File: src/rtl/dec8b10b_lane_if.sv
// Symbol/result bundle for dec8b10b_lane: the slave is the decoder, the master is the
// deserializer/link-layer side that feeds symbols and consumes decoded bytes.
interface dec8b10b_lane_if #(
  parameter int unsigned LANES = 1,
  parameter int unsigned CNT_W = 8
);
  logic                     valid_in;
  logic [LANES*10-1:0]      datin;
  logic                     err_clr;
  logic                     valid_out;
  logic [LANES*8-1:0]       datout;
  logic [LANES-1:0]         kout;
  logic [LANES-1:0]         code_err;
  logic [LANES-1:0]         disp_err;
  logic [LANES-1:0]         rd_out;
  logic [LANES*CNT_W-1:0]   err_cnt;

  modport master (
    output valid_in, datin, err_clr,
    input  valid_out, datout, kout, code_err, disp_err, rd_out, err_cnt
  );

  modport slave (
    input  valid_in, datin, err_clr,
    output valid_out, datout, kout, code_err, disp_err, rd_out, err_cnt
  );
endinterface

File: src/rtl/dec8b10b_lane.sv
// Pipelined 10b/8b decoder: LANES independent lanes, 2-cycle latency, per-lane running disparity.
// Define ERR_CNT_EN to build the saturating per-lane error counters (err_cnt/err_clr).
module dec8b10b_lane #(
  parameter int unsigned LANES   = 1,
  parameter int unsigned CNT_W   = 8,
  parameter bit          RD_INIT = 1'b0
) (
  input logic            clk,
  input logic            reset_n,
  dec8b10b_lane_if.slave bus
);

  typedef enum logic [1:0] {DISP_NEUT, DISP_POS, DISP_NEG} disp_e;

  typedef struct packed {
    logic       code_err;
    logic       k;
    logic [7:0] dat;
    disp_e      c6;
    disp_e      c4;
  } cls_t;

  // {valid, EDCBA}; K28 shares the D.28 byte value
  function automatic logic [5:0] dec6(input logic [5:0] s);
    case (s)
      6'b100111, 6'b011000: return {1'b1, 5'd0};
      6'b011101, 6'b100010: return {1'b1, 5'd1};
      6'b101101, 6'b010010: return {1'b1, 5'd2};
      6'b110001:            return {1'b1, 5'd3};
      6'b110101, 6'b001010: return {1'b1, 5'd4};
      6'b101001:            return {1'b1, 5'd5};
      6'b011001:            return {1'b1, 5'd6};
      6'b111000, 6'b000111: return {1'b1, 5'd7};
      6'b111001, 6'b000110: return {1'b1, 5'd8};
      6'b100101:            return {1'b1, 5'd9};
      6'b010101:            return {1'b1, 5'd10};
      6'b110100:            return {1'b1, 5'd11};
      6'b001101:            return {1'b1, 5'd12};
      6'b101100:            return {1'b1, 5'd13};
      6'b011100:            return {1'b1, 5'd14};
      6'b010111, 6'b101000: return {1'b1, 5'd15};
      6'b011011, 6'b100100: return {1'b1, 5'd16};
      6'b100011:            return {1'b1, 5'd17};
      6'b010011:            return {1'b1, 5'd18};
      6'b110010:            return {1'b1, 5'd19};
      6'b001011:            return {1'b1, 5'd20};
      6'b101010:            return {1'b1, 5'd21};
      6'b011010:            return {1'b1, 5'd22};
      6'b111010, 6'b000101: return {1'b1, 5'd23};
      6'b110011, 6'b001100: return {1'b1, 5'd24};
      6'b100110:            return {1'b1, 5'd25};
      6'b010110:            return {1'b1, 5'd26};
      6'b110110, 6'b001001: return {1'b1, 5'd27};
      6'b001110, 6'b001111,
      6'b110000:            return {1'b1, 5'd28};
      6'b101110, 6'b010001: return {1'b1, 5'd29};
      6'b011110, 6'b100001: return {1'b1, 5'd30};
      6'b101011, 6'b010100: return {1'b1, 5'd31};
      default:              return 6'b0;
    endcase
  endfunction

  // {valid, HGF}
  function automatic logic [3:0] dec4(input logic [3:0] f);
    case (f)
      4'b0100, 4'b1011:                   return {1'b1, 3'd0};
      4'b1001:                            return {1'b1, 3'd1};
      4'b0101:                            return {1'b1, 3'd2};
      4'b0011, 4'b1100:                   return {1'b1, 3'd3};
      4'b0010, 4'b1101:                   return {1'b1, 3'd4};
      4'b1010:                            return {1'b1, 3'd5};
      4'b0110:                            return {1'b1, 3'd6};
      4'b0001, 4'b1110, 4'b0111, 4'b1000: return {1'b1, 3'd7};
      default:                            return 4'b0;
    endcase
  endfunction

  function automatic cls_t classify(input logic [9:0] sym);
    logic [5:0] s6;
    logic [3:0] s4;
    logic [3:0] f4;
    logic [5:0] d6;
    logic [3:0] d4;
    logic       k28;
    logic       k_x7;
    logic       a7m;
    logic       a7p;
    logic       bad_a7;
    logic       bad_k28;
    cls_t       c;
    s6   = sym[9:4];
    s4   = sym[3:0];
    k28  = (s6 == 6'b001111) || (s6 == 6'b110000);
    k_x7 = s6 inside {6'b111010, 6'b000101, 6'b110110, 6'b001001,
                      6'b101110, 6'b010001, 6'b011110, 6'b100001};
    a7m  = s6 inside {6'b100011, 6'b010011, 6'b001011};
    a7p  = s6 inside {6'b110100, 6'b101100, 6'b011100};
    // K28 from RD+ is the bitwise complement of its RD- form, so fghj decodes inverted
    f4   = (s6 == 6'b110000) ? ~s4 : s4;
    d6   = dec6(s6);
    d4   = dec4(f4);
    bad_a7  = ((s4 == 4'b0111) && !(a7m || k28 || k_x7)) ||
              ((s4 == 4'b1000) && !(a7p || k28 || k_x7));
    bad_k28 = k28 && !(f4 inside {4'b0100, 4'b1001, 4'b0101, 4'b0011,
                                  4'b0010, 4'b1010, 4'b0110, 4'b1000});
    c.code_err = !d6[5] || !d4[3] || bad_a7 || bad_k28;
    c.k        = k28 || (k_x7 && ((s4 == 4'b0111) || (s4 == 4'b1000)));
    c.dat      = {d4[2:0], d6[4:0]};
    if (($countones(s6) > 3) || (s6 == 6'b111000))      c.c6 = DISP_POS;
    else if (($countones(s6) < 3) || (s6 == 6'b000111)) c.c6 = DISP_NEG;
    else                                                c.c6 = DISP_NEUT;
    if (($countones(s4) > 2) || (s4 == 4'b1100))        c.c4 = DISP_POS;
    else if (($countones(s4) < 2) || (s4 == 4'b0011))   c.c4 = DISP_NEG;
    else                                                c.c4 = DISP_NEUT;
    return c;
  endfunction

  // {illegal_for_rd, rd_next}
  function automatic logic [1:0] rd_step(input disp_e c, input logic rd);
    case (c)
      DISP_POS: return {rd, 1'b1};
      DISP_NEG: return {~rd, 1'b0};
      default:  return {1'b0, rd};
    endcase
  endfunction

  logic                       v1_q, v1_d;
  cls_t [LANES-1:0]           cls_q, cls_d;
  logic                       valid_out_q, valid_out_d;
  logic [LANES-1:0][7:0]      datout_q, datout_d;
  logic [LANES-1:0]           kout_q, kout_d;
  logic [LANES-1:0]           code_err_q, code_err_d;
  logic [LANES-1:0]           disp_err_q, disp_err_d;
  logic [LANES-1:0]           rd_q, rd_d;
  logic [LANES-1:0][1:0]      st6, st4;

  always_comb begin
    v1_d  = bus.valid_in;
    cls_d = cls_q;
    if (bus.valid_in) begin
      for (int unsigned n = 0; n < LANES; n++) begin
        cls_d[n] = classify(bus.datin[10*n +: 10]);
      end
    end
  end

  always_comb begin
    for (int unsigned n = 0; n < LANES; n++) begin
      st6[n] = rd_step(cls_q[n].c6, rd_q[n]);
      st4[n] = rd_step(cls_q[n].c4, st6[n][0]);
    end
  end

  always_comb begin
    valid_out_d = v1_q;
    datout_d    = datout_q;
    kout_d      = kout_q;
    code_err_d  = code_err_q;
    disp_err_d  = disp_err_q;
    rd_d        = rd_q;
    if (v1_q) begin
      for (int unsigned n = 0; n < LANES; n++) begin
        code_err_d[n] = cls_q[n].code_err;
        disp_err_d[n] = st6[n][1] | st4[n][1];
        kout_d[n]     = cls_q[n].k & ~cls_q[n].code_err;
        datout_d[n]   = cls_q[n].code_err ? 8'h00 : cls_q[n].dat;
        rd_d[n]       = st4[n][0];
      end
    end
  end

  always_ff @(posedge clk or negedge reset_n) begin
    if (!reset_n) begin
      v1_q        <= 1'b0;
      cls_q       <= '0;
      valid_out_q <= 1'b0;
      datout_q    <= '0;
      kout_q      <= '0;
      code_err_q  <= '0;
      disp_err_q  <= '0;
      rd_q        <= {LANES{RD_INIT}};
    end else begin
      v1_q        <= v1_d;
      cls_q       <= cls_d;
      valid_out_q <= valid_out_d;
      datout_q    <= datout_d;
      kout_q      <= kout_d;
      code_err_q  <= code_err_d;
      disp_err_q  <= disp_err_d;
      rd_q        <= rd_d;
    end
  end

  assign bus.valid_out = valid_out_q;
  assign bus.datout    = datout_q;
  assign bus.kout      = kout_q;
  assign bus.code_err  = code_err_q;
  assign bus.disp_err  = disp_err_q;
  assign bus.rd_out    = rd_q;

`ifdef ERR_CNT_EN
  logic [LANES-1:0][CNT_W-1:0] err_cnt_q, err_cnt_d;

  always_comb begin
    err_cnt_d = err_cnt_q;
    for (int unsigned n = 0; n < LANES; n++) begin
      if (bus.err_clr) begin
        err_cnt_d[n] = '0;
      end else if (v1_q && (cls_q[n].code_err | st6[n][1] | st4[n][1]) &&
                   (err_cnt_q[n] != '1)) begin
        err_cnt_d[n] = err_cnt_q[n] + 1'b1;
      end
    end
  end

  always_ff @(posedge clk or negedge reset_n) begin
    if (!reset_n) begin
      err_cnt_q <= '0;
    end else begin
      err_cnt_q <= err_cnt_d;
    end
  end

  assign bus.err_cnt = err_cnt_q;
`else
  logic unused_err_clr;
  assign unused_err_clr = bus.err_clr;
  assign bus.err_cnt    = '0;
`endif

endmodule

File: src/flat_wrapper.sv
// flat-port wrapper written by rule: the top's interface ports become plain ports
module dec8b10b_lane_flat 
#(
  parameter int unsigned LANES   = 1,
  parameter int unsigned CNT_W   = 8,
  parameter bit          RD_INIT = 1'b0
)
  (clk, reset_n, bus_valid_in, bus_datin, bus_err_clr, bus_valid_out, bus_datout, bus_kout, bus_code_err, bus_disp_err, bus_rd_out, bus_err_cnt);
  dec8b10b_lane_if #(.LANES(LANES), .CNT_W(CNT_W)) bus_i ();
  input logic clk;
  input logic reset_n;
  input wire logic [$bits(bus_i.valid_in)-1:0] bus_valid_in;
  input wire logic [$bits(bus_i.datin)-1:0] bus_datin;
  input wire logic [$bits(bus_i.err_clr)-1:0] bus_err_clr;
  output wire logic [$bits(bus_i.valid_out)-1:0] bus_valid_out;
  output wire logic [$bits(bus_i.datout)-1:0] bus_datout;
  output wire logic [$bits(bus_i.kout)-1:0] bus_kout;
  output wire logic [$bits(bus_i.code_err)-1:0] bus_code_err;
  output wire logic [$bits(bus_i.disp_err)-1:0] bus_disp_err;
  output wire logic [$bits(bus_i.rd_out)-1:0] bus_rd_out;
  output wire logic [$bits(bus_i.err_cnt)-1:0] bus_err_cnt;
  assign bus_i.valid_in = bus_valid_in;
  assign bus_i.datin = bus_datin;
  assign bus_i.err_clr = bus_err_clr;
  assign bus_valid_out = bus_i.valid_out;
  assign bus_datout = bus_i.datout;
  assign bus_kout = bus_i.kout;
  assign bus_code_err = bus_i.code_err;
  assign bus_disp_err = bus_i.disp_err;
  assign bus_rd_out = bus_i.rd_out;
  assign bus_err_cnt = bus_i.err_cnt;
  dec8b10b_lane #(.LANES(LANES), .CNT_W(CNT_W), .RD_INIT(RD_INIT)) u_core (.clk(clk), .reset_n(reset_n), .bus(bus_i));
endmodule
File: config.mk
export PLATFORM = ihp-sg13g2
export DESIGN_NAME = dec8b10b_lane_flat
export DESIGN_NICKNAME = d
export VERILOG_FILES = /design/src/rtl/dec8b10b_lane_if.sv /design/src/rtl/dec8b10b_lane.sv /design/src/flat_wrapper.sv
export SDC_FILE = /design/constraint.sdc
export NUM_CORES = 1
export LEC_CHECK = 0
export BUFFER_PORTS_ARGS = -buffer_cell sg13g2_buf_2
export CAP_MARGIN = 20
export CORE_MARGIN = 20
export CORE_UTILIZATION = 40
export DETAILED_ROUTE_END_ITERATION = 10
export GPL_TIMING_DRIVEN = 0
export PLACE_DENSITY = 0.65
export SYNTH_ARGS = -nofsm -noshare
export SYNTH_HDL_FRONTEND = slang
export SYNTH_SLANG_ARGS = --single-unit
File: constraint.sdc
create_clock -name clk -period 1.7 [get_ports clk]
set_clock_uncertainty 0.2 [all_clocks]
set_input_delay 0.34 -clock clk [delete_from_list [all_inputs] [get_ports clk]]
set_output_delay 0.34 -clock clk [all_outputs]
set_load 0.05 [all_outputs]
==> results of run 1 <==
## final timing paths
| check | start | end | slack, ns | depth (start not counted) |
|---|---|---|---|---|
| min reg2reg | u_core.v1_q | u_core.bus.valid_out | 0.04 | 0 |
| max in group asynchronous | reset_n | u_core.cls_q[6] | 0.53 | 4 |
| max reg2reg | u_core.v1_q | u_core.bus.datout[0] | 0.64 | 3 |
| min | u_core.v1_q | u_core.bus.valid_out | 0.04 | 0 |
| max | bus_datin[6] | u_core.cls_q[13] | 0.07 | 10 |
| min in group asynchronous | reset_n | u_core.bus.datout[4] | 0.23 | 2 |
## registers in the layout (all words and copies together) (netlist names)
register              count
u_core.bus.datout         8
u_core.bus.kout           1
u_core.v1_q               1
u_core.bus.rd_out         1
u_core.bus.valid_out      1
u_core.bus.code_err       1
u_core.bus.disp_err       1
u_core.cls_q             14
## stage by stage
step	hold slack, ns	std cells
after floorplan	0.01058	306
after global placement	0.01997	328
after detailed placement	0.02919	351
after CTS	0.03627	356
after global routing	0.05108	357
final	0.03534	357
## power breakdown
group / switching [mW] / internal, mW
sequential: 0.0343 / 1.00
combinational: 0.284 / 0.174
clock: 0.122 / 0.109
## critical path: stages
cell and delay (ns):
buf_2 0.06, buf_2 0.08, buf_1 0.18, buf_1 0.15, buf_2 0.15, a21oi_1 0.08
o21ai_1 0.10, nand2_1 0.07, a221oi_1 0.20, a21oi_2 0.10
## kinds of logic after synthesis
family,after synthesis,share of synthesized area [%]
and+or+nand+nor,126,27.18
xor gates and xnor gates,6,2.174
buffers and inverters,42,8.878
DFF,28,34.24
other,1,0.1812
AOI/OAI and AO/OA,79,19.65
muxes,17,7.700
## what timing repair did
item                                    4_1_cts  5_1_grt
gates resized for setup                       0        6
setup buffers                                 0        1
endpoints found under the setup margin        0        2
## cell usage in the layout (no fill, tap or decap), types with 7 or more instances in the layout
cell	Yosys	layout
a21oi_1	18	18
a22oi_1	11	11
buf_1	22	43
buf_2	4	29
buf_4	2	7
dfrbpq_1	28	28
inv_1	11	10
mux2_1	17	17
nand2_1	22	20
nand2b_1	11	11
nand3_1	8	8
nand4_1	7	7
nor2_1	37	37
nor2b_1	13	12
nor3_1	10	10
o21ai_1	39	39
tielo	1	8
## final cells by class
type	instances	area [um2]	area share, %
Multi-Input combinational cell	228	2283	50.48
Sequential cell	28	1372	30.34
Timing Repair Buffer	46	379.2	8.387
Buffer	31	295.7	6.541
Clock buffer	5	72.58	1.605
Inverter	11	61.69	1.364
Tie cell	8	58.06	1.284
## per-layer routing
metal	up-vias	routed length [um]
Metal1	1160	-
Metal2	1003	4089
Metal3	64	3702
Metal4	0	291
Metal5	-	0
==> flow_metrics.env, run 1 <==
export IMPL_final_hold_violation_count=0
export IMPL_synth_top_cells_by_area="dfrbpq_1 (34%), o21ai_1 (8.8%), mux2_1 (7.7%)"
export IMPL_yosys_area_top_type="dfrbpq_1"
export IMPL_antenna_found_initial=0
export IMPL_synth_distinct_cells=31
export IMPL_worst_pin_slew_ns=0.2794
export IMPL_yosysSeqAreaShare_pct=34.24
export IMPL_setup_viol=0
export IMPL_grt_setup_unrepaired="false"
export IMPL_h_tree_depth=2
export IMPL_n_fill_cell=574
export IMPL_outcome="complete, no violations"
export IMPL_critPathLaunchType="input pin"
export IMPL_drc=0
export IMPL_power_density_nw_per_um2=381.0
export IMPL_final_area_um2=4521
export IMPL_grt_pass1_vias=2235
export IMPL_layout_nets=373
export IMPL_dieArea_um2=19620
export IMPL_antenna_left=0
export IMPL_p_leak_nw=328.4
export IMPL_drt_initial_drc_count=126
export IMPL_hpwl_um=6464
export IMPL_synth_ff_latch_count=28
export IMPL_critPathMaxFanout=8
export IMPL_drt_first_pass_iters=4
export IMPL_grt_busiest_layer="Metal2"
export IMPL_postCtsHoldBufs=0
export IMPL_syn_cell_area_um2=4006
export IMPL_critPathKind="input pin to register"
export IMPL_rows=25
export IMPL_p_total_mw=1.723
export IMPL_finalMaxSlewViolations=0
export IMPL_yosys_top_cells_count="o21ai_1 (39), nor2_1 (37), dfrbpq_1 (28)"
export IMPL_cap_violations=0
export IMPL_track_usage_pct=5.729
export IMPL_setup_tns_final_ns=0
export IMPL_cts_buffers=5
export IMPL_chipHeight_um=140.1
export IMPL_required_ns=1.57
export IMPL_hold_class="register to register"
export IMPL_antennaDiodeCount=0
export IMPL_fin_crit_sh_pct=96.17
export IMPL_grt_use_metal3_pct=9.107
export IMPL_placed_cell_area_um2=4424
export IMPL_ios=35
export IMPL_arrival_ns=1.51
export IMPL_clk_latency_ns=0.19
export IMPL_period_minus_slack_ns=1.635
export IMPL_root_buffer="buf_4"
export IMPL_grt_max_degree=9
export IMPL_drv_fanout=0
export IMPL_syn_inst=299
export IMPL_start_util_pct=42.46
export IMPL_grtUsagemetal2_pct=14.47
export IMPL_clkSlewWorstSetupHoldPaths_ns=0.05
export IMPL_max_clock_path_buffers=2
export IMPL_dpl_worst_slack_ns=-0.1655
export IMPL_numPortBuffers=22
export IMPL_drive_gt1_share_pct=12.89
export IMPL_syn_avg_cell_area_um2=13.40
export IMPL_ir_drop_uv=3046
export IMPL_syn2layout_area_growth_pct=12.86
export IMPL_drt_total_wl_um=8082
export IMPL_n_tap_cell=0
export IMPL_globalplace_congestion=0.4916
export IMPL_netlist_area_leader_share_pct=34.24
export IMPL_cts_tree="built"
export IMPL_slew_limit_headroom_pct=88.86
export IMPL_clock_sinks=28
export IMPL_grt_pass1_wl_um=13160
export IMPL_wl_per_cell_um=22.64
export IMPL_cp_end_kind="register"
export IMPL_fp_dieW_um=140.1
export IMPL_via_per_inst=6.238
export IMPL_final_util_pct=47.92
export IMPL_grt_util_metal4_pct=0
export IMPL_synthFlopType="dfrbpq_1"
export IMPL_post_synth_top_count_cell="o21ai_1"
export IMPL_yosysWarnings=1
export IMPL_setup_ws_ns=0.06513
export IMPL_fmax_mhz=611.7
export IMPL_gr_total_overflow=0
export IMPL_vias=2227
export IMPL_core_area_um2=9435
Note: power is estimated with default switching activity, not from simulation.
==> run 2, diff against run 1 <==
Settings changed: CORE_MARGIN 20 to unset.
==> flow_metrics.env, run 2 (synthesis gave the netlist of run 1 again) <==
export IMPL_wl_per_cell_um=22.21
export IMPL_vias=2211
export IMPL_power_density_nw_per_um2=380.6
export IMPL_largest_reg_flops=14
export IMPL_worst_pin_slew_ns=0.2305
export IMPL_p_leak_nw=342.7
export IMPL_syn2layout_area_growth_pct=12.86
export IMPL_final_hold_violation_count=0
export IMPL_grt_setup_unrepaired="false"
export IMPL_antennaDiodeCount=0
export IMPL_start_util_pct=41.03
export IMPL_setup_ws_ns=0.08914
export IMPL_switching_share_pct=25.46
export IMPL_critPathKind="input pin to register"
export IMPL_n_fill_cell=629
export IMPL_drive_gt1_share_pct=13.17
export IMPL_hold_class="register to register"
export IMPL_cap_violations=0
export IMPL_fin_crit_sh_pct=94.76
export IMPL_critPathLaunchType="input pin"
export IMPL_p_int_mw=1.283
export IMPL_via_per_inst=6.193
export IMPL_hpwl_um=6404
export IMPL_fmax_mhz=620.8
export IMPL_drv_fanout=0
export IMPL_cp_end_kind="register"
export IMPL_core_area_um2=9765
export IMPL_drt_initial_drc_count=87
export IMPL_antenna_found_initial=0
export IMPL_dieArea_um2=18250
export IMPL_required_ns=1.57
export IMPL_ios=35
export IMPL_period_minus_slack_ns=1.611
export IMPL_grt_max_degree=9
export IMPL_holdWs_ns=0.03095
export IMPL_globalplace_congestion=0.4840
export IMPL_layout_cells_most_common_list="buf_1 (41), o21ai_1 (39), nor2_1 (36), buf_2 (31), dfrbpq_1 (28)"
export IMPL_rows=26
export IMPL_top_register="u_core.cls_q"
export IMPL_drt_total_wl_um=7928
export IMPL_comb_power_share_pct=26.5
export IMPL_root_buffer="buf_4"
export IMPL_power_switching_mw=0.4382
export IMPL_drt_first_pass_iters=4
export IMPL_final_common_cell="buf_1"
export IMPL_gr_total_overflow=0
export IMPL_n_tap_cell=0
export IMPL_critPathMaxFanout=8
export IMPL_layout_nets=373
export IMPL_clock_sinks=28
export IMPL_max_clock_path_buffers=2
export IMPL_grt_pass1_wl_um=13260
export IMPL_outcome="complete, no violations"
export IMPL_h_tree_depth=2
export IMPL_antenna_left=0
export IMPL_track_usage_pct=6.245
export IMPL_clk_latency_ns=0.19
export IMPL_numPortBuffers=22
export IMPL_dpl_worst_slack_ns=-0.1719
export IMPL_clkSlewWorstSetupHoldPaths_ns=0.05
export IMPL_drc=0
export IMPL_ir_drop_uv=3944
export IMPL_slew_limit_headroom_pct=90.81
export IMPL_finalMaxSlewViolations=0
export IMPL_seqPwrFrac_pct=60.1
export IMPL_cts_tree="built"
export IMPL_fp_dieW_um=135.1
export IMPL_p_clk_share_pct=13.4
export IMPL_arrival_ns=1.48
export IMPL_grt_pass1_vias=2337
export IMPL_setup_viol=0
export IMPL_chipHeight_um=135.1
export IMPL_cts_buffers=5
[run 2: cell types whose count changed in the layout (fill, tap and decap cells not counted)]
cell / delta
buf_2: +2
nand2_2: -1
nor2_1: -1
buf_1: -2
nor2b_1: +1
nand2_1: +1
nor2b_2: -1
nor2_2: +1
[run 2: worst paths after layout]
path / from / to / slack, ns / depth (start not counted)
setup reg to reg: u_core.v1_q / u_core.bus.datout[1] / 0.64 / 3
min in group asynchronous: reset_n / u_core.bus.rd_out / 0.42 / 3
hold reg to reg: u_core.v1_q / u_core.bus.valid_out / 0.03 / 0
setup / recovery: bus_datin[8] / u_core.cls_q[13] / 0.09 / 9
hold / removal: u_core.v1_q / u_core.bus.valid_out / 0.03 / 0
max in group asynchronous: reset_n / u_core.cls_q[13] / 0.79 / 3
[run 2: area by class of cell]
class                   instances  area, um2  area share, %
multi-input cells             228       2279          50.40
flip-flops and latches         28       1372          30.34
repair buffers                 46      382.8          8.467
plain buffers                  31      295.7          6.541
clock buffers                   5      72.58          1.605
inverters                      11      61.69          1.364
tie cells                       8      58.06          1.284
[run 2: stage by stage]
stage	TNS (ns)	utilization [%]	std cells	area, um2	power [mW]
2_1_floorplan	0	-	306	4057	1.371
3_3_place_gp	-0.03906	43.59	328	4257	1.478
3_5_place_dp	-0.5228	45.30	351	4424	1.498
4_1_cts	0	46.04	356	4496	1.729
5_1_grt	0	46.30	357	4521	1.810
6_report	0	46.30	357	4521	1.721
[run 2: routing by layer]
layer | up-vias | track usage (%) | wire [um]
Metal5 | - | 0 | 6
Metal4 | 2 | 0.1816 | 239
Metal1 | 1163 | - | -
Metal2 | 999 | 15.05 | 4040
Metal3 | 47 | 10.29 | 3641
[run 2: critical path: stages]
cell and delay (ns):
buf_2 0.07, buf_2 0.09, buf_1 0.18, xor2_1 0.21, nand4_1 0.14, nand3b_1 0.07
o21ai_1 0.07, a221oi_1 0.21, a21oi_2 0.10
[run 2: what timing repair did]
action	4_1_cts	5_1_grt
setup buffers	0	1
hold endpoints to repair	0	0
setup endpoints to repair	0	2
hold buffers	0	0
resized for setup	0	8
[run 2: power groups by stage]
stage | combinational, mW | sequential, mW | clock [mW]
2_1_floorplan | 0.249 | 1.12 | 0
4_1_cts | 0.452 | 1.04 | 0.241
6_report | 0.457 | 1.03 | 0.231
3_3_place_gp | 0.433 | 1.05 | 0
3_5_place_dp | 0.451 | 1.05 | 0
5_1_grt | 0.501 | 1.04 | 0.265
==> run 3, diff against run 2 <==
Settings changed: CELL_PAD_IN_SITES_DETAIL_PLACEMENT set to 0, CELL_PAD_IN_SITES_GLOBAL_PLACEMENT set to 1, PLACE_DENSITY 0.65 to 0.8.
==> flow_metrics.env, run 3 (synthesis gave the netlist of run 1 again) <==
export IMPL_outcome="complete, no violations"
export IMPL_n_fill_cell=611
export IMPL_drt_first_pass_iters=7
export IMPL_r2r_end="u_core.bus.disp_err"
export IMPL_fp_dieW_um=135.1
export IMPL_stdcell_count=357
export IMPL_critPathMaxFanout=8
export IMPL_setup_ws_ns=0.07603
export IMPL_slew_limit_headroom_pct=89.69
export IMPL_root_buffer="buf_4"
export IMPL_track_usage_pct=6.256
export IMPL_layout_cells_most_common_list="buf_1 (43), o21ai_1 (39), nor2_1 (37), buf_2 (29), dfrbpq_1 (28)"
export IMPL_fin_crit_sh_pct=95.53
export IMPL_grt_max_degree=9
export IMPL_n_tap_cell=0
export IMPL_drive_gt1_share_pct=12.04
export IMPL_numPortBuffers=22
export IMPL_reg2reg_from="u_core.bus.rd_out"
export IMPL_min_to="u_core.bus.valid_out"
export IMPL_holdWs_ns=0.03268
export IMPL_wl_per_cell_um=22.40
export IMPL_dieArea_um2=18250
export IMPL_vias=2183
export IMPL_hold_class="register to register"
export IMPL_final_common_cell="buf_1"
export IMPL_final_hold_violation_count=0
export IMPL_drv_fanout=0
export IMPL_ir_drop_uv=4739
export IMPL_antenna_found_initial=0
export IMPL_clock_sinks=28
export IMPL_fmax_mhz=615.8
export IMPL_rows=26
export IMPL_h_tree_depth=2
export IMPL_core_area_um2=9765
export IMPL_critPathKind="input pin to register"
export IMPL_min_from="u_core.v1_q"
export IMPL_power_density_nw_per_um2=381.7
export IMPL_hpwl_um=6382
export IMPL_antenna_left=0
export IMPL_max_clock_path_buffers=2
export IMPL_worst_pin_slew_ns=0.2586
export IMPL_via_per_inst=6.115
export IMPL_gr_total_overflow=0
export IMPL_cts_buffers=5
export IMPL_grt_pass1_vias=2204
export IMPL_clkSlewWorstSetupHoldPaths_ns=0.05
export IMPL_finalMaxSlewViolations=0
export IMPL_grt_pass1_wl_um=13180
export IMPL_arrival_ns=1.50
export IMPL_p_leak_nw=346.4
export IMPL_ios=35
export IMPL_postCtsHoldBufs=0
export IMPL_cap_violations=0
export IMPL_antennaDiodeCount=0
export IMPL_largest_reg_flops=14
export IMPL_top_register="u_core.cls_q"
export IMPL_drt_total_wl_um=7997
export IMPL_multi_input_area_um2=2275
export IMPL_clk_latency_ns=0.19
export IMPL_reg2regPathDepth=6
export IMPL_layout_nets=373
export IMPL_chipHeight_um=135.1
export IMPL_dp_cells=350
export IMPL_period_minus_slack_ns=1.624
export IMPL_globalplace_congestion=0.4653
export IMPL_start_util_pct=41.03
export IMPL_drc=0
export IMPL_seqCellArea_um2=1372
export IMPL_reg2reg_slack_ns=0.61
export IMPL_min_path_cells=0
export IMPL_drt_initial_drc_count=116
export IMPL_critPathLaunchType="input pin"
export IMPL_syn2layout_area_growth_pct=12.64
export IMPL_setup_viol=0
export IMPL_dpl_worst_slack_ns=-0.1802
export IMPL_required_ns=1.57
export IMPL_cts_tree="built"
export IMPL_cp_end_kind="register"
## run 3: layout make-up
cell class / instances / share of cell area [%]
Inverter: 11 / 1.327
Clock buffer: 5 / 1.608
Tie cell: 8 / 1.287
Multi-Input combinational cell: 228 / 50.42
Sequential cell: 28 / 30.40
Buffer: 31 / 6.554
Timing Repair Buffer: 46 / 8.404
## run 3: what timing repair did
action / in CTS / in global routing
gates resized for setup: 0 / 3
endpoints found under the setup margin: 0 / 2
setup buffers: 0 / 2
## run 3: through the flow
step / TNS (ns) / total power [mW] / util [%] / area (um2)
finish: 0 / 1.722 / 46.21 / 4512
global route: -0.0006813 / 1.808 / 46.21 / 4512
CTS: 0 / 1.729 / 45.97 / 4489
detailed placement: -0.6446 / 1.498 / 45.22 / 4416
global placement: -0.01873 / 1.478 / 43.59 / 4257
floorplan: 0 / 1.371 / - / 4057
## run 3: how the worst max path moves through the flow
stage,from,endpoint,slack (ns),cells after the start
6_report,bus_datin[6],u_core.cls_q[13],0.08,9
5_1_grt,bus_datin[7],u_core.cls_q[13],-0.0007,9
4_1_cts,bus_datin[6],u_core.cls_q[13],0.03,10
3_5_place_dp,bus_datin[6],u_core.cls_q[13],-0.18,10
3_3_place_gp,bus_datin[6],u_core.cls_q[13],-0.02,8
2_1_floorplan,bus_datin[5],u_core.cls_q[13],0.22,8
## run 3: routing by layer
layer	wire [um]	GRT usage [%]
Metal5	28	0
Metal4	261	0.2595
Metal3	3583	9.660
Metal2	4124	15.85
## run 3: worst max-delay path, cell delays in order
cell and delay, ns:
buf_2 0.06, buf_2 0.08, buf_1 0.16, inv_1 0.17
nor2_1 0.14, nand3_1 0.11, and4_1 0.14, a221oi_1 0.18
a21oi_2 0.10
## run 3: report_power, final
group          switching, mW  internal [mW]
Combinational          0.283          0.173
Clock                  0.125          0.109
Sequential            0.0340           1.00
